The PDK used here is IHP SG13G2 with a modified .lib file: the timing, capacitance and power values were changed, while the .lef, .gds and wire RC files are unchanged. All results below are for the modified .lib, and differ from what the original PDK gives.

`config.mk`:
```
export PLATFORM = ihp-sg13g2
export DESIGN_NAME = adder_arbiter
export DESIGN_NICKNAME = d
export VERILOG_FILES = /design/src/rtl/adder_arbiter_pkg.sv /design/src/rtl/adder_arbiter_fulladder32.sv /design/src/rtl/adder_arbiter.sv
export SDC_FILE = /design/constraint.sdc
export NUM_CORES = 1
export LEC_CHECK = 0
export BUFFER_PORTS_ARGS = -buffer_cell sg13g2_buf_2
export CAP_MARGIN = 0
export CORE_MARGIN = 20
export CORE_UTILIZATION = 56
export CTS_CLUSTER_SIZE = 8
export DETAILED_ROUTE_END_ITERATION = 7
export HOLD_SLACK_MARGIN = 0.02
export LIB_FILES = /design/modified/sg13g2_stdcell_typ_1p20V_25C.lib
export PLACE_DENSITY = 0.88
export SYNTH_ARGS = -nofsm -noshare
export SYNTH_HDL_FRONTEND = slang
export SYNTH_HIERARCHICAL = 1
export SYNTH_SLANG_ARGS = --single-unit
```
`constraint.sdc`:
```
create_clock -name clk -period 3.82 [get_ports clk]
set_clock_uncertainty 0.05 [all_clocks]
set_input_delay 0.764 -clock clk [delete_from_list [all_inputs] [get_ports clk]]
set_output_delay 0.764 -clock clk [all_outputs]
set_load 0.01 [all_outputs]
```
`src/rtl/adder_arbiter_pkg.sv`:
```
`default_nettype none
// ============================================================================
//  Module   : adder_arbiter_pkg
//  Purpose  : Shared types, constants and helpers for the adder arbiter.
//             Holds the FSM state encoding, the default adder slice width,
//             the requester-id width helper and the signed-overflow rule.
//  Revision : 1.0  initial release
// ============================================================================
package adder_arbiter_pkg;

    // Sequencer states: one pass for narrow ops, two passes for wide ops.
    typedef enum logic [1:0] {
        ST_IDLE = 2'd0,
        ST_LO   = 2'd1,
        ST_HI   = 2'd2,
        ST_RESP = 2'd3
    } state_t;

    // Default slice width of the shared adder.
    localparam int c_adder_w = 32;

    // Width of a requester index; never narrower than one bit.
    function automatic int id_width(input int nreq);
        return (nreq > 1) ? $clog2(nreq) : 1;
    endfunction

    // Two's-complement overflow: both adder inputs share a sign and the
    // sum's sign differs from it. The B input is the already-inverted
    // operand for subtracts.
    function automatic logic signed_ovf(input logic a_msb,
                                        input logic b_msb,
                                        input logic s_msb);
        return (a_msb == b_msb) && (s_msb != a_msb);
    endfunction

endpackage
`default_nettype wire

```
`src/rtl/adder_arbiter_fulladder32.sv`:
```
`default_nettype none
// ============================================================================
//  Module   : fulladder32
//  Purpose  : Shared W-bit ripple/behavioural adder with carry in and out.
//  Ports    : a, b    in  W  addends
//             cin     in  1  carry in
//             s       out W  sum
//             cout    out 1  carry out of bit W-1
//  Revision : 1.0  initial release
// ============================================================================
module fulladder32 #(
    parameter int W = 32
) (
    input  logic [W-1:0] a,
    input  logic [W-1:0] b,
    input  logic         cin,
    output logic [W-1:0] s,
    output logic         cout
);

    assign {cout, s} = {1'b0, a} + {1'b0, b} + {{W{1'b0}}, cin};

endmodule
`default_nettype wire

```
`src/rtl/adder_arbiter.sv`:
```
`default_nettype none
// ============================================================================
//  Module   : adder_arbiter
//  Purpose  : Shares one W-bit adder among NREQ requesters with round-robin
//             arbitration. Narrow ops take one adder pass, wide (2W) ops take
//             two passes with the carry chained through a register.
//             Subtract is performed as A + ~B + 1.
//  Ports    : clk        in   1          rising-edge clock
//             rst        in   1          asynchronous active-high reset
//             req_valid  in   NREQ       request valid, held until accepted
//             req_ready  out  NREQ       request accepted this cycle
//             req_a      in   NREQ*2W    operand A, requester i at [i*2W +: 2W]
//             req_b      in   NREQ*2W    operand B, same packing
//             req_sub    in   NREQ       1 = A-B, 0 = A+B
//             req_wide   in   NREQ       1 = 2W-bit op, 0 = W-bit op
//             rsp_valid  out  1          result valid, held until rsp_ready
//             rsp_ready  in   1          consumer takes result
//             rsp_id     out  ID_W       requester that owns the result
//             rsp_s      out  2W         sum, upper W zero for narrow ops
//             rsp_cout   out  1          carry out of the op MSB
//             rsp_ovf    out  1          signed overflow at the op MSB
//  Revision : 1.0  initial release
// ============================================================================
module adder_arbiter
    import adder_arbiter_pkg::*;
#(
    parameter int NREQ = 2,
    parameter int W    = c_adder_w,
    localparam int ID_W = id_width(NREQ)
) (
    input  logic                 clk,
    input  logic                 rst,
    input  logic [NREQ-1:0]      req_valid,
    output logic [NREQ-1:0]      req_ready,
    input  logic [NREQ*2*W-1:0]  req_a,
    input  logic [NREQ*2*W-1:0]  req_b,
    input  logic [NREQ-1:0]      req_sub,
    input  logic [NREQ-1:0]      req_wide,
    output logic                 rsp_valid,
    input  logic                 rsp_ready,
    output logic [ID_W-1:0]      rsp_id,
    output logic [2*W-1:0]       rsp_s,
    output logic                 rsp_cout,
    output logic                 rsp_ovf
);

    state_t             r_state;
    logic [ID_W-1:0]    r_rr_ptr;
    logic [ID_W-1:0]    r_gnt;
    logic [2*W-1:0]     r_a;
    logic [2*W-1:0]     r_b;        // already inverted for subtracts
    logic               r_sub;
    logic               r_wide;
    logic [W-1:0]       r_s_lo;
    logic               r_c_lo;

    logic [2*W-1:0]     w_a_arr  [NREQ];
    logic [2*W-1:0]     w_b_arr  [NREQ];
    logic [ID_W-1:0]    w_cand   [NREQ];
    logic [ID_W-1:0]    w_gnt;
    logic               w_found;
    logic               w_accept;
    logic               w_hi;
    logic [W-1:0]       w_add_a;
    logic [W-1:0]       w_add_b;
    logic               w_add_cin;
    logic [W-1:0]       w_add_s;
    logic               w_add_cout;

    // Unpack operands and build the round-robin search order starting at
    // r_rr_ptr: w_cand[k] is the k-th requester examined.
    generate
        for (genvar i = 0; i < NREQ; i++) begin : g_req
            assign w_a_arr[i] = req_a[i*2*W +: 2*W];
            assign w_b_arr[i] = req_b[i*2*W +: 2*W];
            assign w_cand[i]  = ID_W'((int'(r_rr_ptr) + i) % NREQ);
        end
    endgenerate

    // Walk the search order backwards so the earliest valid candidate wins.
    always_comb begin
        w_found = 1'b0;
        w_gnt   = '0;
        for (int k = NREQ - 1; k >= 0; k--) begin
            if (req_valid[w_cand[k]]) begin
                w_found = 1'b1;
                w_gnt   = w_cand[k];
            end
        end
    end

    assign w_accept = (r_state == ST_IDLE) && w_found;

    // Grant is combinational, but suppressed while reset is held so no
    // requester sees an acceptance that the FSM will not act on.
    always_comb begin
        req_ready = '0;
        if (w_accept && !rst) begin
            req_ready[w_gnt] = 1'b1;
        end
    end

    // Operand muxes for the shared adder: low slice with cin=sub in LO,
    // high slice with the registered low carry in HI.
    assign w_hi      = (r_state == ST_HI);
    assign w_add_a   = w_hi ? r_a[2*W-1:W] : r_a[W-1:0];
    assign w_add_b   = w_hi ? r_b[2*W-1:W] : r_b[W-1:0];
    assign w_add_cin = w_hi ? r_c_lo       : r_sub;

    fulladder32 #(
        .W    (W)
    ) u_adder (
        .a    (w_add_a),
        .b    (w_add_b),
        .cin  (w_add_cin),
        .s    (w_add_s),
        .cout (w_add_cout)
    );

    always_ff @(posedge clk or posedge rst) begin
        if (rst) begin
            r_state   <= ST_IDLE;
            r_rr_ptr  <= '0;
            r_gnt     <= '0;
            r_a       <= '0;
            r_b       <= '0;
            r_sub     <= 1'b0;
            r_wide    <= 1'b0;
            r_s_lo    <= '0;
            r_c_lo    <= 1'b0;
            rsp_valid <= 1'b0;
            rsp_id    <= '0;
            rsp_s     <= '0;
            rsp_cout  <= 1'b0;
            rsp_ovf   <= 1'b0;
        end else begin
            case (r_state)
                ST_IDLE: begin
                    if (w_accept) begin
                        r_a    <= w_a_arr[w_gnt];
                        r_b    <= w_b_arr[w_gnt] ^ {(2*W){req_sub[w_gnt]}};
                        r_sub  <= req_sub[w_gnt];
                        r_wide <= req_wide[w_gnt];
                        r_gnt  <= w_gnt;
                        r_state <= ST_LO;
                    end
                end
                ST_LO: begin
                    r_s_lo <= w_add_s;
                    r_c_lo <= w_add_cout;
                    if (r_wide) begin
                        r_state <= ST_HI;
                    end else begin
                        rsp_s     <= {{W{1'b0}}, w_add_s};
                        rsp_cout  <= w_add_cout;
                        rsp_ovf   <= signed_ovf(r_a[W-1], r_b[W-1], w_add_s[W-1]);
                        rsp_id    <= r_gnt;
                        rsp_valid <= 1'b1;
                        r_state   <= ST_RESP;
                    end
                end
                ST_HI: begin
                    rsp_s     <= {w_add_s, r_s_lo};
                    rsp_cout  <= w_add_cout;
                    rsp_ovf   <= signed_ovf(r_a[2*W-1], r_b[2*W-1], w_add_s[W-1]);
                    rsp_id    <= r_gnt;
                    rsp_valid <= 1'b1;
                    r_state   <= ST_RESP;
                end
                ST_RESP: begin
                    // Result registers hold their value while stalled.
                    if (rsp_ready) begin
                        rsp_valid <= 1'b0;
                        r_rr_ptr  <= (r_gnt == ID_W'(NREQ - 1)) ? '0 : r_gnt + 1'b1;
                        r_state   <= ST_IDLE;
                    end
                end
                default: begin
                    r_state <= ST_IDLE;
                end
            endcase
        end
    end

endmodule
`default_nettype wire
```
`ihp-sg13g2_excerpts/config.mk`:
```
# Excerpt of ihp-sg13g2/config.mk
# The design's config.mk overrides what is set with ?=.
export DONT_USE_CELLS += \
sg13g2_lgcp_1 \
sg13g2_sighold \
sg13g2_slgcp_1 \
sg13g2_dfrbp_2
export MIN_ROUTING_LAYER    ?= Metal2
export MAX_ROUTING_LAYER    ?= Metal5
```
`ihp-sg13g2_excerpts/tech.lef`:
```
# Excerpt of ihp-sg13g2/lef/sg13g2_tech.lef
LAYER Metal1
  TYPE ROUTING ;
  DIRECTION HORIZONTAL ;
  PITCH 0.42 ;
  WIDTH 0.16 ;
END Metal1
LAYER Metal2
  TYPE ROUTING ;
  DIRECTION VERTICAL ;
  PITCH 0.48 ;
  WIDTH 0.20 ;
END Metal2
LAYER Metal3
  TYPE ROUTING ;
  DIRECTION HORIZONTAL ;
  PITCH 0.42 ;
  WIDTH 0.20 ;
END Metal3
LAYER Metal4
  TYPE ROUTING ;
  DIRECTION VERTICAL ;
  PITCH 0.48 ;
  WIDTH 0.20 ;
END Metal4
LAYER Metal5
  TYPE ROUTING ;
  DIRECTION HORIZONTAL ;
  PITCH 0.42 ;
  WIDTH 0.20 ;
END Metal5
# Excerpt of ihp-sg13g2/lef/sg13g2_stdcell.lef
SITE CoreSite
  CLASS CORE ;
  SIZE 0.48 BY 3.78 ;
END CoreSite
```
`ihp-sg13g2_excerpts/setRC.tcl`:
```
# Excerpt of ihp-sg13g2/setRC.tcl
# kohm/um and pF/um, for estimates until the routed wires are extracted.
set_layer_rc -layer Metal2 -resistance 2.53519E-03 -capacitance 1.69121E-04
set_layer_rc -layer Metal3 -resistance 1.54329E-03 -capacitance 1.82832E-04
set_layer_rc -layer Metal4 -resistance 6.31424E-04 -capacitance 1.66454E-04
set_layer_rc -layer Metal5 -resistance 6.84051E-04 -capacitance 8.57431E-05
set_wire_rc -signal -resistance 2.07259E-03 -capacitance 1.73072E-04
set_wire_rc -clock -resistance 2.48603E-03 -capacitance 1.44812E-04
```
`ihp-sg13g2_excerpts/modified/cells.lib`:
```
/* modified .lib: these are not the original PDK's values */
/* Excerpt of the modified library that the flow read. It holds, for a selection of cell families,
   the type with the most total area after synthesis of the first run. It also covers part of the
   worst setup path after synthesis of the first run. Delay tables are given for some arcs of that
   path, cut to the rows and columns near its slews and loads. Of an arc's conditions, only those
   that set its delay on the path are kept. Further tables are examples, with their first few index
   points only. Other cells, attributes and tables are omitted. */
/* /design/modified/sg13g2_stdcell_typ_1p20V_25C.lib (modified) */
library (sg13g2_stdcell_typ_1p20V_25C) {
  delay_model : table_lookup;
  capacitive_load_unit (1,pf);
  leakage_power_unit : "1pW";
  time_unit : "1ns";
  voltage_unit : "1V";
  nom_voltage : 1.2;
  power_lut_template (POWER_7x7ds1) {
    variable_1 : input_transition_time;
    variable_2 : total_output_net_capacitance;
  }
  lu_table_template (TIMING_DELAY_7x7ds1) {
    variable_1 : input_net_transition;
    variable_2 : total_output_net_capacitance;
  }
  power_lut_template (passive_POWER_7x1ds1) {
    variable_1 : input_transition_time;
  }
  cell (sg13g2_a21o_1) {
    area : 12.7008;
    pin (X) {
      direction : "output";
      function : "((A1*A2)+B1)";
      timing () {
        related_pin : "A1";
        timing_sense : positive_unate;
        timing_type : combinational;
        when : "!B1";
        cell_fall (TIMING_DELAY_7x7ds1) {
          index_1 ("0.0966, 0.174, 0.3294");
          index_2 ("0.001, 0.0234");
          values ( \
            "0.0987503, 0.150846", \
            "0.115022, 0.168546", \
            "0.138716, 0.195202" \
          );
        }
      }
    }
    pin (A1) {
      direction : "input";
      capacitance : 0.0033698;
    }
    pin (A2) {
      direction : "input";
      capacitance : 0.0034811;
    }
    pin (B1) {
      direction : "input";
      capacitance : 0.00326322;
    }
  }
  cell (sg13g2_a21oi_1) {
    area : 9.072;
    cell_leakage_power : 64.1071;
    pin (Y) {
      direction : "output";
      function : "!((A1*A2)+B1)";
    }
    pin (A1) {
      direction : "input";
      capacitance : 0.00373726;
    }
    pin (A2) {
      direction : "input";
      capacitance : 0.00378137;
    }
    pin (B1) {
      direction : "input";
      capacitance : 0.00356908;
    }
  }
  cell (sg13g2_and2_1) {
    area : 9.072;
    cell_leakage_power : 140.362;
    pin (X) {
      direction : "output";
      function : "(A*B)";
      timing () {
        related_pin : "A";
        timing_sense : positive_unate;
        timing_type : combinational;
        cell_rise (TIMING_DELAY_7x7ds1) {
          index_1 ("0.0186, 0.0966");
          index_2 ("0.001, 0.0234");
          values ( \
            "0.0497231, 0.101311", \
            "0.0738654, 0.126184" \
          );
        }
      }
    }
    pin (A) {
      direction : "input";
      capacitance : 0.00292394;
    }
    pin (B) {
      direction : "input";
      capacitance : 0.00291654;
    }
  }
  cell (sg13g2_buf_2) {
    area : 9.072;
    pin (X) {
      direction : "output";
      function : "A";
      timing () {
        related_pin : "A";
        timing_sense : positive_unate;
        timing_type : combinational;
        cell_rise (TIMING_DELAY_7x7ds1) {
          index_1 ("0.0186, 0.0966");
          index_2 ("0.0468, 0.078, 0.1296");
          values ( \
            "0.11863, 0.159769, 0.227403", \
            "0.15484, 0.195934, 0.263521" \
          );
        }
      }
    }
    pin (A) {
      direction : "input";
      capacitance : 0.00379793;
    }
  }
  cell (sg13g2_buf_8) {
    area : 23.5872;
    cell_leakage_power : 519.518;
    pin (X) {
      direction : "output";
      function : "A";
    }
    pin (A) {
      direction : "input";
      capacitance : 0.0124204;
    }
  }
  cell (sg13g2_dfrbpq_1) {
    area : 48.9888;
    cell_leakage_power : 515.621;
    pin (Q) {
      direction : "output";
      function : "IQ";
      timing () {
        related_pin : "CLK";
        timing_sense : non_unate;
        timing_type : rising_edge;
        cell_rise (TIMING_DELAY_7x7ds1) {
          index_1 ("0.0186, 0.0966");
          index_2 ("0.001, 0.0234, 0.039");
          values ( \
            "0.112545, 0.15952, 0.190708", \
            "0.139596, 0.186985, 0.218256" \
          );
        }
      }
    }
    pin (CLK) {
      direction : "input";
      capacitance : 0.00271429;
      internal_power () {
        rise_power (passive_POWER_7x1ds1) {
          index_1 ("0.0186, 0.0966, 0.174");
          values ( \
            "0.0133666, 0.0128992, 0.0129311" \
          );
        }
      }
    }
    pin (D) {
      direction : "input";
      capacitance : 0.00139123;
    }
    pin (RESET_B) {
      direction : "input";
      capacitance : 0.00498493;
    }
    ff (IQ,IQN) {
      clear : "RESET_B'";
      clocked_on : "CLK";
      next_state : "D";
    }
  }
  cell (sg13g2_inv_1) {
    area : 5.4432;
    cell_leakage_power : 39.062;
    pin (Y) {
      direction : "output";
      function : "!(A)";
      timing () {
        related_pin : "A";
        timing_sense : negative_unate;
        timing_type : combinational;
        cell_rise (TIMING_DELAY_7x7ds1) {
          index_1 ("0.0186, 0.0966");
          index_2 ("0.001, 0.0234");
          values ( \
            "0.0141896, 0.0585789", \
            "0.027485, 0.0878915" \
          );
        }
      }
    }
    pin (A) {
      direction : "input";
      capacitance : 0.0030395;
    }
  }
  cell (sg13g2_mux2_1) {
    area : 18.144;
    cell_leakage_power : 165.047;
    pin (X) {
      direction : "output";
      function : "(!S*A0)+(S*A1)";
      timing () {
        related_pin : "S";
        timing_sense : negative_unate;
        timing_type : combinational;
        when : "(A0 * !A1)";
        cell_fall (TIMING_DELAY_7x7ds1) {
          index_1 ("0.0966, 0.174");
          index_2 ("0.001, 0.0234, 0.039");
          values ( \
            "0.20467, 0.283216, 0.326353", \
            "0.229987, 0.308392, 0.351706" \
          );
        }
      }
      internal_power () {
        related_pin : "S";
        rise_power (POWER_7x7ds1) {
          index_1 ("0.0186, 0.0966");
          index_2 ("0.001, 0.0234");
          values ( \
            "0.011709, 0.0122", \
            "0.0115912, 0.0120573" \
          );
        }
      }
    }
    pin (A0) {
      direction : "input";
      capacitance : 0.00342008;
    }
    pin (A1) {
      direction : "input";
      capacitance : 0.00354807;
    }
    pin (S) {
      direction : "input";
      capacitance : 0.00621188;
    }
  }
  cell (sg13g2_nand2_1) {
    area : 7.2576;
    cell_leakage_power : 65.8089;
    pin (Y) {
      direction : "output";
      function : "!(A*B)";
      timing () {
        related_pin : "A";
        timing_sense : negative_unate;
        timing_type : combinational;
        cell_rise (TIMING_DELAY_7x7ds1) {
          index_1 ("0.0186, 0.0966");
          index_2 ("0.001, 0.0234, 0.039");
          values ( \
            "0.0197647, 0.0755685, 0.113184", \
            "0.0380239, 0.112676, 0.151633" \
          );
        }
      }
    }
    pin (A) {
      direction : "input";
      capacitance : 0.00349198;
    }
    pin (B) {
      direction : "input";
      capacitance : 0.00360353;
    }
  }
  cell (sg13g2_nor2b_1) {
    area : 9.072;
    cell_leakage_power : 134.166;
    pin (Y) {
      direction : "output";
      function : "!(A+!B_N)";
    }
    pin (A) {
      direction : "input";
      capacitance : 0.00412211;
    }
    pin (B_N) {
      direction : "input";
      capacitance : 0.00319496;
    }
  }
  cell (sg13g2_nor3_1) {
    area : 9.072;
    pin (Y) {
      direction : "output";
      function : "!(A+B+C)";
      timing () {
        related_pin : "B";
        timing_sense : negative_unate;
        timing_type : combinational;
        cell_fall (TIMING_DELAY_7x7ds1) {
          index_1 ("0.0186, 0.0966");
          index_2 ("0.001, 0.0234");
          values ( \
            "0.0186049, 0.0522313", \
            "0.0377606, 0.0839222" \
          );
        }
      }
    }
    pin (A) {
      direction : "input";
      capacitance : 0.00424548;
    }
    pin (B) {
      direction : "input";
      capacitance : 0.00426139;
    }
    pin (C) {
      direction : "input";
      capacitance : 0.00408725;
    }
  }
  cell (sg13g2_o21ai_1) {
    area : 9.072;
    cell_leakage_power : 63.32;
    pin (Y) {
      direction : "output";
      function : "!((A1+A2)*B1)";
      timing () {
        related_pin : "B1";
        timing_sense : negative_unate;
        timing_type : combinational;
        when : "(!A1 * A2)";
        cell_fall (TIMING_DELAY_7x7ds1) {
          index_1 ("0.0186, 0.0966");
          index_2 ("0.001, 0.0234");
          values ( \
            "0.0198461, 0.0815237", \
            "0.0333572, 0.107188" \
          );
        }
      }
    }
    pin (A1) {
      direction : "input";
      capacitance : 0.00428187;
    }
    pin (A2) {
      direction : "input";
      capacitance : 0.00424256;
    }
    pin (B1) {
      direction : "input";
      capacitance : 0.00407623;
    }
  }
  cell (sg13g2_or2_1) {
    area : 9.072;
    cell_leakage_power : 78.1286;
    pin (X) {
      direction : "output";
      function : "(A+B)";
      timing () {
        related_pin : "A";
        timing_sense : positive_unate;
        timing_type : combinational;
        cell_fall (TIMING_DELAY_7x7ds1) {
          index_1 ("0.0186, 0.0966");
          index_2 ("0.001, 0.0234, 0.039");
          values ( \
            "0.0639825, 0.108589, 0.133449", \
            "0.0842407, 0.129415, 0.154296" \
          );
        }
      }
    }
    pin (A) {
      direction : "input";
      capacitance : 0.00246875;
    }
    pin (B) {
      direction : "input";
      capacitance : 0.00229712;
    }
  }
  cell (sg13g2_xnor2_1) {
    area : 14.5152;
    cell_leakage_power : 95.4358;
    pin (Y) {
      direction : "output";
      function : "!(A^B)";
      timing () {
        related_pin : "A";
        timing_sense : non_unate;
        timing_type : combinational;
        cell_rise (TIMING_DELAY_7x7ds1) {
          index_1 ("0.0186, 0.0966, 0.174");
          index_2 ("0.001, 0.0234, 0.039");
          values ( \
            "0.0359014, 0.123034, 0.182389", \
            "0.0540789, 0.144265, 0.20386", \
            "0.0653712, 0.162602, 0.222712" \
          );
        }
      }
      internal_power () {
        related_pin : "B";
        rise_power (POWER_7x7ds1) {
          index_1 ("0.0186, 0.0966, 0.174");
          index_2 ("0.001, 0.0234, 0.039");
          values ( \
            "0.0102615, 0.0102189, 0.00998606", \
            "0.00982654, 0.0100299, 0.00998048", \
            "0.00983373, 0.0100479, 0.00997695" \
          );
        }
      }
    }
    pin (A) {
      direction : "input";
      capacitance : 0.00742076;
    }
    pin (B) {
      direction : "input";
      capacitance : 0.00671657;
    }
  }
}
```
Results with the modified .lib:
The excerpt's cells in the synthesized netlist of the first run
instances and area
  cell type         count  area (um2)
  dfrbpq_1          235    11512.4
  mux2_1            287    5207.3
  xnor2_1           169    2453.1
  o21ai_1           136    1233.8
  nand2_1           123    892.7
  buf_8             29     684.0
  a21oi_1           53     480.8
  buf_2             39     353.8
  nor2b_1           36     326.6
  inv_1             49     266.7
  a21o_1            15     190.5
  nor3_1            11     99.8
  and2_1            9      81.6
  or2_1             8      72.6
  other types (20)  182    2164.9
  all cells         1381   26020.7

Worst setup path after synthesis of the first run, arc by arc
No wires, ideal clock.

launch
  path kind = reg2reg
  launch clock arrival = 0.0000 ns

arcs
  cell type  arc       edge in and out  input transition (ns)  output load (pF)  cell delay (ns)  output arrival (ns)
  dfrbpq_1   CLK to Q  rise to rise     0.0000                 0.0126            0.1304           0.1304
  buf_8      A to X    rise to rise     0.0445                 0.0351            0.0769           0.2074
  nor2b_2    B_N to Y  rise to rise     0.0300                 0.0126            0.0806           0.2879
  buf_8      A to X    rise to rise     0.0497                 0.0507            0.0851           0.3730
  buf_2      A to X    rise to rise     0.0372                 0.0627            0.1482           0.5212
  mux2_1     S to X    rise to fall     0.1281                 0.0255            0.2992           0.8204
  a21o_1     A1 to X   fall to fall     0.1170                 0.0037            0.1094           0.9298
  a21oi_1    A2 to Y   fall to rise     0.0247                 0.0042            0.0615           0.9913
  o21ai_1    B1 to Y   rise to fall     0.0503                 0.0217            0.0870           1.0783
  a221oi_1   A1 to Y   fall to rise     0.0926                 0.0214            0.2579           1.3362
  nor2_1     A to Y    rise to fall     0.2690                 0.0184            0.1130           1.4492
  a221oi_1   B1 to Y   fall to rise     0.0795                 0.0184            0.2222           1.6714
  a21oi_1    A1 to Y   rise to fall     0.2393                 0.0109            0.1290           1.8004
  a21oi_1    B1 to Y   fall to rise     0.0955                 0.0042            0.0742           1.8746
  nor3_1     B to Y    rise to fall     0.0599                 0.0148            0.0536           1.9281
  a21oi_2    A2 to Y   fall to rise     0.0427                 0.0113            0.0731           2.0012
  xnor2_1    A to Y    rise to rise     0.0599                 0.0266            0.1466           2.1478
  nor2b_1    A to Y    rise to fall     0.1625                 0.0038            0.0440           2.1918
  a22oi_1    A2 to Y   fall to rise     0.0306                 0.0038            0.0670           2.2587
  a21oi_1    A2 to Y   rise to fall     0.0634                 0.0025            0.0541           2.3129
  or2_1      A to X    fall to fall     0.0403                 0.0014            0.0704           2.3833

at the end point
  arrival = 2.3833 ns
  data required time = 3.6862 ns
  setup slack = 1.3029 ns

Results with the modified .lib:
==> impl_metrics.csv, run 1 <==
group,metric,value,unit
yosys,synth_ff_type,"dfrbpq_1",
timing,fanout_violations,0,
final_layout,n_antenna_cell,0,
die,tap_cells,0,
cts,clk_latency,310,ps
place,portBuffers,334,
place,place_inst,1790,
setup_path,slowest_delay,370,ps
setup_path,crit_path_cell_trace,"nor2b_2 -> buf_1 -> buf_1 -> mux2_1 -> and2_1 -> nor3_1 -> a221oi_1 -> a221oi_1 -> nor2_1 -> a221oi_1 -> a21oi_1 -> a21oi_1 -> nor3_1 -> a21oi_2 -> xnor2_1 -> nor2b_1 -> a22oi_1 -> a21oi_1 -> or2_1",
grt,grt_pass1_vias,11740,
cts,post_cts.repair.setup_buffers,0,
yosys,synth_top_cells_by_count,"mux2_1, dfrbpq_1, xnor2_1",
setup_path,required,4000,ps
setup_path,worst-path-max-fanout,8,
die,die_w,255.6,microns
final_layout,syn_to_final_growth,17.47,%
setup_path,end_kind,"flop",
timing,rsz0062_at_grt,"no",
yosys,avgSynthCellArea,18.84,sq um
yosys,yosys_warnings,4,
timing,fin_crit,3136,ps
final_layout,final_cells,1832,
routing,via_count,11430,
setup_path,crit_type,"reg2reg",
yosys,yosysUniqueCellTypes,34,
final_layout,num-fill-cells,2085,
final_layout,fin_area,30570,sq um
routing,metal4_length,1535,microns
grt,grt_use_total,10.92,%
final_layout,num-nets-final,2096,
worst_hold_path,min_path_type,"reg2reg",
job,maxCapViolations,0,
timing,timing.hold.ws,154.1,ps
setup_path,slowest_stage,"a221oi_1",
die,die_y,255.6,microns
setup_path,r2r-start,"r_state[1]$_DFFE_PP0P_",
place,placed_area,28880,sq um
timing,period_share,82.08,%
die,ios,335,
worst_hold_path,min_from,"rsp_s[18]$_DFFE_PP0P_",
die,start_util,57.17,%
grt,antenna_found_initial,0,
cts,clk_pin_slew,20,ps
timing,setup_violations,0,
yosys,seq_area_frac_synth,44.24,%
outcome,status,"completed",
timing,worst_pin_slew,413.4,ps
yosys,synth_top_area_cell,"dfrbpq_1",
cts,cts_resized,0,
setup_path,cp_data_arrival_time,3310,ps
routing,wl_metal3,25460,microns
timing,fmax,318.9,MHz
yosys,postSynthCellCount,1381,
routing,totalWireLength,55610,microns
final_layout,drive_gt1_share,21.62,%
routing,wl_per_cell,30.35,microns
grt,grt-ovfl-total,0,
yosys,syn_area,26020,sq um
cts,clockBufferDepth,3,
place,globalplace.congestion,0.6150,
routing,wl_metal2,28620,microns
cts,cts-root-buf,"buf_8",
yosys,yosys.area.top_type_share,44.24,%
die,core_area,45520,sq um
place,dp_hpwl,46310,microns
timing,hold_viol,0,
yosys,synth.area.top_cells,"dfrbpq_1, mux2_1, xnor2_1",
cts,cts_sinks,235,
setup_path,startpoint,"r_state[1]$_DFFE_PP0P_",
yosys,syn_nets,1646,
routing,drt_iter0_markers,560,
routing,routed_via_density,6.241,
routing,first_pass_iters,4,
setup_path,cp-start-kind,"flop",
timing,max_slew_margin,83.51,%
grt,grt_pass1_wl,83300,microns
die,rows,56,
timing,maxSlewViolCount,0,
grt,grt_max_degree,9,
yosys,synth_most_common_cell,"mux2_1",
routing,drc,0,
timing,tns,0,ps
die,fp.dieArea,65310,sq um
cts,cts_made_buffers,39,
cts,cts_tree,"done",
routing,ant_nets,0,
cts,cts_max_level,3,
cts,cts_hold_buf,0,
yosys,ys_ff_latch,235,
per-stage QoR:
stage | util [%] | worst slack (ps)
floorplan | - | 283.0
global route | 67.16 | 496.5
CTS | 67.16 | 715.2
global placement | 63.45 | 816.2
finish | 67.16 | 684.4
detailed placement | 63.45 | 716.6
layout by cell type (no fill, tap or decap), types with 3 or more instances in the layout:
cell type,netlist,routed
nand4_1,3,3
mux2_2,10,10
dfrbpq_1,235,235
nand2_1,123,123
nor2_1,32,32
and2_1,9,9
o21ai_1,136,136
and3_1,3,3
nor4_1,5,5
mux2_1,287,287
a21o_1,15,15
a21oi_1,53,53
a221oi_1,7,7
buf_8,29,10
buf_2,39,338
inv_1,49,49
nand2b_1,11,11
nor2b_1,36,36
a22oi_1,39,39
buf_1,3,158
xnor2_1,169,169
xor2_1,23,23
nand3_1,17,17
a21oi_2,3,3
or2_1,8,8
and4_1,3,3
buf_16,2,32
nor3_1,11,11
routing by layer:
layer / vias up / share of wire, % / track usage, %
Metal1: 5865 / - / -
Metal2: 5303 / 51 / 26.48
Metal3: 265 / 46 / 18.02
Metal4: 0 / 2.8 / 0.04663
Metal5: - / 0 / 0
final timing paths:
check | endpoint | slack (ps) | depth (start not counted)
max | rsp_ovf$_DFFE_PP0P_ | 680 | 19
min | rsp_s[18]$_DFFE_PP0P_ | 150 | 2
max reg2reg | rsp_ovf$_DFFE_PP0P_ | 680 | 19
min reg2reg | rsp_s[18]$_DFFE_PP0P_ | 150 | 2
max in group asynchronous | r_a[59]$_DFFE_PP0P_ | 2060 | 6
min in group asynchronous | r_b[59]$_DFFE_PP0P_ | 700 | 2
layout make-up:
cell class	instances	area (sq um)	share of cell area (%)
clock buffers	42	1687	5.520
flip-flops and latches	235	11510	37.66
inverters	50	274.0	0.8962
repair buffers	496	4213	13.78
multi-input cells	1009	12880	42.14
logic make-up (layout without fill, tap and decap cells):
group                     after synthesis  after routing  share of synthesized area, %
AOI/OAI and AO/OA                     253            253                         9.505
xor gates and xnor gates              192            192                         10.71
buffers and inverters                 137            588                         6.255
DFF                                   235            235                         44.24
muxes                                 297            297                         20.78
and+or+nand+nor                       267            267                         8.507
flip-flops by register name, indices dropped and copies added, names as in the netlist:
name and cells:
rsp_cout 1, rsp_id 1, r_b 64, r_c_lo 1, rsp_valid 1, r_rr_ptr 1
rsp_s 64, r_a 64, r_s_lo 32, rsp_ovf 1, r_state 2, r_wide 1
r_gnt 1, r_sub 1
critical path, delay by kind of cell, from the launching register on:
kind | cells | cell delay [ps]
AND/OR/NAND/NOR | 7 | 640
buffers and inverters | 2 | 450
XOR/XNOR | 1 | 180
multiplexers | 1 | 330
AO/OA/AOI/OAI | 8 | 1240
flip-flops | 1 | 130
Power of run 1 is not shown: default switching activity piles up to over one toggle a cycle in this logic, so the estimate is an artifact.
==> inputs of run 2 (changes only) <==
==> constraint.sdc (replaced) <==
create_clock -name clk -period 3.2 [get_ports clk]
set_clock_uncertainty 0.05 [all_clocks]
set_input_delay 0.64 -clock clk [delete_from_list [all_inputs] [get_ports clk]]
set_output_delay 0.64 -clock clk [all_outputs]
set_load 0.01 [all_outputs]
Results with the modified .lib:
==> impl_metrics.csv, run 2 (synthesized netlist as in run 1, its figures left out) <==
group,metric,value,unit
final_layout,num-fill-cells,2028,
routing,first_pass_iters,5,
setup_path,crit_buf_inv,3,
setup_path,worst-path-max-fanout,8,
grt,grt-ovfl-total,0,
cts,cts_hold_buf,0,
timing,worst_pin_slew,412.1,ps
routing,drc,0,
cts,cts_sinks,235,
setup_path,slowest_delay,360,ps
setup_path,cp-start-kind,"flop",
setup_path,path_common_cell,"a21oi_1",
die,core_area,45520,sq um
final_layout,final_cells,1845,
cts,cts-root-buf,"buf_8",
place,place_inst,1801,
setup_path,end_kind,"flop",
timing,hold_viol,0,
routing,wl_metal2,28030,microns
grt,grt_max_degree,9,
setup_path,slowest_stage,"mux2_1",
worst_hold_path,min_path_type,"reg2reg",
setup_path,cp_data_arrival_time,3160,ps
routing,wl_per_cell,29.96,microns
die,start_util,57.17,%
place,globalplace.congestion,0.6111,
setup_path,cpLargestDelayFamily,"simple AND/OR/NAND/NOR gates",
grt,use_metal4,0.1732,%
final_layout,num-nets-final,2109,
timing,max_slew_margin,83.56,%
final_layout,syn_to_final_growth,18.02,%
grt,busiest_layer,"Metal2",
final_layout,mostFrequentLayoutCell,"buf_2",
die,die_y,255.6,microns
setup_path,required,3370,ps
timing,tns,0,ps
timing,rsz0062_at_grt,"no",
routing,drt_iter0_markers,404,
grt,antenna_found_initial,0,
grt,grt_use_total,10.97,%
timing,fanout_violations,0,
final_layout,drive_gt1_share,22.38,%
place,portBuffers,334,
outcome,status,"completed",
setup_path,crit_path_cell_trace,"nor2b_2 -> buf_4 -> buf_1 -> buf_1 -> mux2_1 -> xor2_1 -> nand2_1 -> nand3_1 -> a21oi_1 -> nor3_1 -> nand4_1 -> o21ai_1 -> a221oi_1 -> nor2_1 -> a21oi_1 -> nor4_1 -> nor2b_1 -> a21oi_1 -> o21ai_1",
timing,fin_crit,2988,ps
job,maxCapViolations,0,
routing,via_count,11280,
timing,fmax,334.7,MHz
die,rows,56,
cts,clk_pin_slew,20,ps
routing,wl_metal3,26130,microns
timing,setup_violations,0,
routing,ant_nets,0,
routing,metal4_length,1116,microns
final_layout,largestRegisters,"r_a (64), r_b (64), rsp_s (64)",
die,fp.dieArea,65310,sq um
timing,maxSlewViolCount,0,
routing,routed_via_density,6.114,
setup_path,crit_type,"reg2reg",
place,dp_hpwl,46280,microns
grt,grt_pass1_wl,83870,microns
grt,grt_pass1_vias,11980,
cts,clk_latency,310,ps
grt,metal3_usage,18.77,%
die,tap_cells,0,
routing,totalWireLength,55280,microns
die,ios,335,
die,die_w,255.6,microns
cts,clockBufferDepth,3,
cts,cts_max_level,3,
cts,cts_made_buffers,39,
final_layout,layout_common_cells,"buf_2, mux2_1, dfrbpq_1",
cts,cts_tree,"done",
final_layout,n_antenna_cell,0,
grt,metal2_usage,25.61,%
timing,period_share,93.36,%
## run 2: per-layer routing
layer	vias up	share of wire (%)
Metal1	5880	-
Metal2	5197	51
Metal3	203	47
Metal4	0	2.0
Metal5	-	0
## run 2: cell type report
cell class                      count  area, sq um  area share (%)
Multi-Input combinational cell   1009        12880           41.95
Sequential cell                   235        11510           37.49
Timing Repair Buffer              509         4353           14.17
Clock buffer                       42         1687           5.495
Inverter                           50        275.8          0.8980
## run 2: worst paths after layout
path                                         from                     to  slack [ps]  cells past startpoint
setup / recovery           r_state[1]$_DFFE_PP0P_  rsp_s[25]$_DFFE_PP0P_         210                     19
hold / removal               rsp_s[3]$_DFFE_PP0P_   rsp_s[3]$_DFFE_PP0P_         150                      2
setup reg to reg           r_state[1]$_DFFE_PP0P_  rsp_s[25]$_DFFE_PP0P_         210                     19
hold reg to reg              rsp_s[3]$_DFFE_PP0P_   rsp_s[3]$_DFFE_PP0P_         150                      2
max in group asynchronous                     rst   rsp_s[2]$_DFFE_PP0P_        1700                      6
min in group asynchronous                     rst    r_b[49]$_DFFE_PP0P_         670                      3
## run 2: tightest hold or removal path: stages, from the launching register on
cell and delay [ps]:
dfrbpq_1 130, nand2_1 30, o21ai_1 20
## run 2: metrics by stage
step	setup slack, ps	instance area, sq um	hold slack (ps)	util [%]
2_1_floorplan	682.9	26020	140.8	-
3_3_place_gp	314.9	29010	148.4	63.72
3_5_place_dp	213.2	29010	152.0	63.72
4_1_cts	196.7	30690	157.2	67.43
5_1_grt	11.35	30710	163.5	67.47
6_report	212.5	30710	154.9	67.47
## run 2: repair_timing
item                                    CTS  global route
hold endpoints to repair                  0             0
setup buffers                             0             2
resized for setup                         0             1
endpoints found under the setup margin    0             2
Power of run 2 is left out for the same reason.
==> inputs of run 3 (changes only) <==
--- a/config.mk
+++ b/config.mk
@@ -8,12 +8,13 @@
 export BUFFER_PORTS_ARGS = -buffer_cell sg13g2_buf_2
 export CAP_MARGIN = 0
 export CORE_MARGIN = 20
-export CORE_UTILIZATION = 56
+export CORE_UTILIZATION = 51
 export CTS_CLUSTER_SIZE = 8
 export DETAILED_ROUTE_END_ITERATION = 7
 export HOLD_SLACK_MARGIN = 0.02
 export LIB_FILES = /design/modified/sg13g2_stdcell_typ_1p20V_25C.lib
-export PLACE_DENSITY = 0.88
+export MAX_ROUTING_LAYER = Metal4
+export PLACE_DENSITY = 0.85
 export SYNTH_ARGS = -nofsm -noshare
 export SYNTH_HDL_FRONTEND = slang
 export SYNTH_HIERARCHICAL = 1
==> constraint.sdc (replaced) <==
create_clock -name clk -period 2.7 [get_ports clk]
set_clock_uncertainty 0.05 [all_clocks]
set_input_delay 0.54 -clock clk [delete_from_list [all_inputs] [get_ports clk]]
set_output_delay 0.54 -clock clk [all_outputs]
set_load 0.01 [all_outputs]
Results with the modified .lib:
==> impl_metrics.csv, run 3 (synthesized netlist as in run 1, its figures left out) <==
group,metric,value,unit
outcome,status,"completed",
cts,cts_sinks,235,
setup_path,crit_buf_inv,3,
timing,max_slew_margin,85.24,%
place,portBuffers,334,
cts,clk_latency,310,ps
worst_hold_path,min_path_type,"reg2reg",
setup_path,cpLargestDelayFamily,"simple AND/OR/NAND/NOR gates",
die,die_y,265.9,microns
timing,fanout_violations,0,
final_layout,largestRegisters,"r_a (64), r_b (64), rsp_s (64)",
timing,hold_viol,0,
routing,wl_metal2,28820,microns
final_layout,final_cells,1855,
timing,rsz0062_at_grt,"no",
die,die_w,265.9,microns
place,place_inst,1808,
timing,maxSlewViolCount,0,
cts,cts_hold_buf,0,
timing,worst_pin_slew,370.1,ps
routing,first_pass_iters,5,
routing,drc,0,
setup_path,reg2reg_slack,170,ps
place,preCtsSetupSlack,27.61,ps
die,rows,59,
final_layout,num-nets-final,2119,
routing,wl_metal3,26370,microns
final_layout,layout_common_cells,"buf_2, mux2_1, dfrbpq_1",
routing,metal4_length,1777,microns
place,globalplace.congestion,0.7669,
place,dp_hpwl,47480,microns
grt,grt_pass1_vias,11920,
grt,grt_pass1_wl,84980,microns
timing,tns,0,ps
setup_path,r2r-start,"r_state[1]$_DFFE_PP0P_",
cts,cts-root-buf,"buf_8",
grt,grt_use_total,14.29,%
die,tap_cells,0,
routing,wl_per_cell,30.71,microns
grt,grt_max_degree,9,
setup_path,reg2reg_to,"rsp_s[19]$_DFFE_PP0P_",
setup_path,cp_data_arrival_time,2700,ps
setup_path,crit_type,"reg2reg",
setup_path,critPathCapture,"rsp_s[19]$_DFFE_PP0P_",
die,fp.dieArea,70690,sq um
setup_path,startpoint,"r_state[1]$_DFFE_PP0P_",
final_layout,drive_gt1_share,22.80,%
cts,cts_max_level,3,
routing,routed_via_density,6.166,
grt,antenna_found_initial,0,
die,start_util,51.72,%
grt,grt-ovfl-total,0,
routing,totalWireLength,56970,microns
setup_path,slowest_delay,340,ps
cts,clockBufferDepth,3,
cts,cts_made_buffers,39,
routing,drt_iter0_markers,547,
grt,metal3_usage,17.31,%
timing,setup_ws,169.8,ps
setup_path,worst-path-max-fanout,8,
die,ios,335,
cts,cts_tree,"done",
timing,fin_crit,2530,ps
die,core_area,50310,sq um
setup_path,slowest_stage,"mux2_1",
setup_path,crit_path_cell_trace,"nor2b_2 -> buf_8 -> buf_1 -> buf_2 -> mux2_1 -> xor2_1 -> and4_1 -> nand3_1 -> nor3_1 -> nor4_2 -> o21ai_1 -> nand3_1 -> a21oi_1 -> a21oi_1 -> xnor2_1 -> nor2b_1 -> a21oi_1 -> o21ai_1",
routing,ant_nets,0,
final_layout,syn_to_final_growth,18.64,%
setup_path,r2r_cells,18,
final_layout,mostFrequentLayoutCell,"buf_2",
final_layout,n_antenna_cell,0,
timing,setup_violations,0,
setup_path,end_kind,"flop",
setup_path,path_common_cell,"a21oi_1",
timing,period_share,93.71,%
grt,busiest_layer,"Metal2",
grt,metal2_usage,24.38,%
setup_path,required,2870,ps
routing,via_count,11440,
job,maxCapViolations,0,
cts,clk_pin_slew,20,ps
grt,use_metal4,0.3937,%
timing,fmax,395.2,MHz
setup_path,cp-start-kind,"flop",
setup_path,cp_num_cells,18,
## run 3: final cells by class
type,instances,area [sq um]
Inverter,50,275.8
Multi-Input combinational cell,1009,12910
Sequential cell,235,11510
Clock buffer,42,1687
Timing Repair Buffer,519,4487
Fill cell,2459,19440
## run 3: worst min-delay path, cell delays in order (launching register included)
cell	delay [ps]
dfrbpq_1	130
nand2_1	30
o21ai_1	20
## run 3: repair_timing
item / CTS / global route
setup buffers: 0 / 5
resized for setup: 0 / 9
hold endpoints to repair: 0 / 0
setup endpoints to repair: 0 / 11
## run 3: per-layer routing
layer / vias up / share of wire, %
Metal1: 5892 / -
Metal3: 267 / 46
Metal5: - / 0
Metal2: 5279 / 51
Metal4: 0 / 3.1
## run 3: worst min-delay path by stage
stage,from,to,slack (ps),depth (start not counted)
3_3_place_gp,rsp_s[4]$_DFFE_PP0P_,rsp_s[4]$_DFFE_PP0P_,150,2
2_1_floorplan,r_gnt$_DFFE_PP0P_,r_rr_ptr$_DFFE_PP0P_,140,1
6_report,r_b[37]$_DFFE_PP0P_,r_b[37]$_DFFE_PP0P_,150,2
4_1_cts,r_b[37]$_DFFE_PP0P_,r_b[37]$_DFFE_PP0P_,160,2
3_5_place_dp,rsp_s[20]$_DFFE_PP0P_,rsp_s[20]$_DFFE_PP0P_,150,2
5_1_grt,rsp_s[7]$_DFFE_PP0P_,rsp_s[7]$_DFFE_PP0P_,170,2
## run 3: stage by stage
step | util (%) | hold slack [ps] | cell area [sq um]
after CTS | 61.22 | 156.9 | 30800
after floorplan | - | 140.8 | 26020
final | 61.36 | 154.4 | 30870
after global routing | 61.36 | 167.0 | 30870
after detailed placement | 57.86 | 152.3 | 29110
after global placement | 57.86 | 150.1 | 29110
Power of run 3 is left out for the same reason.
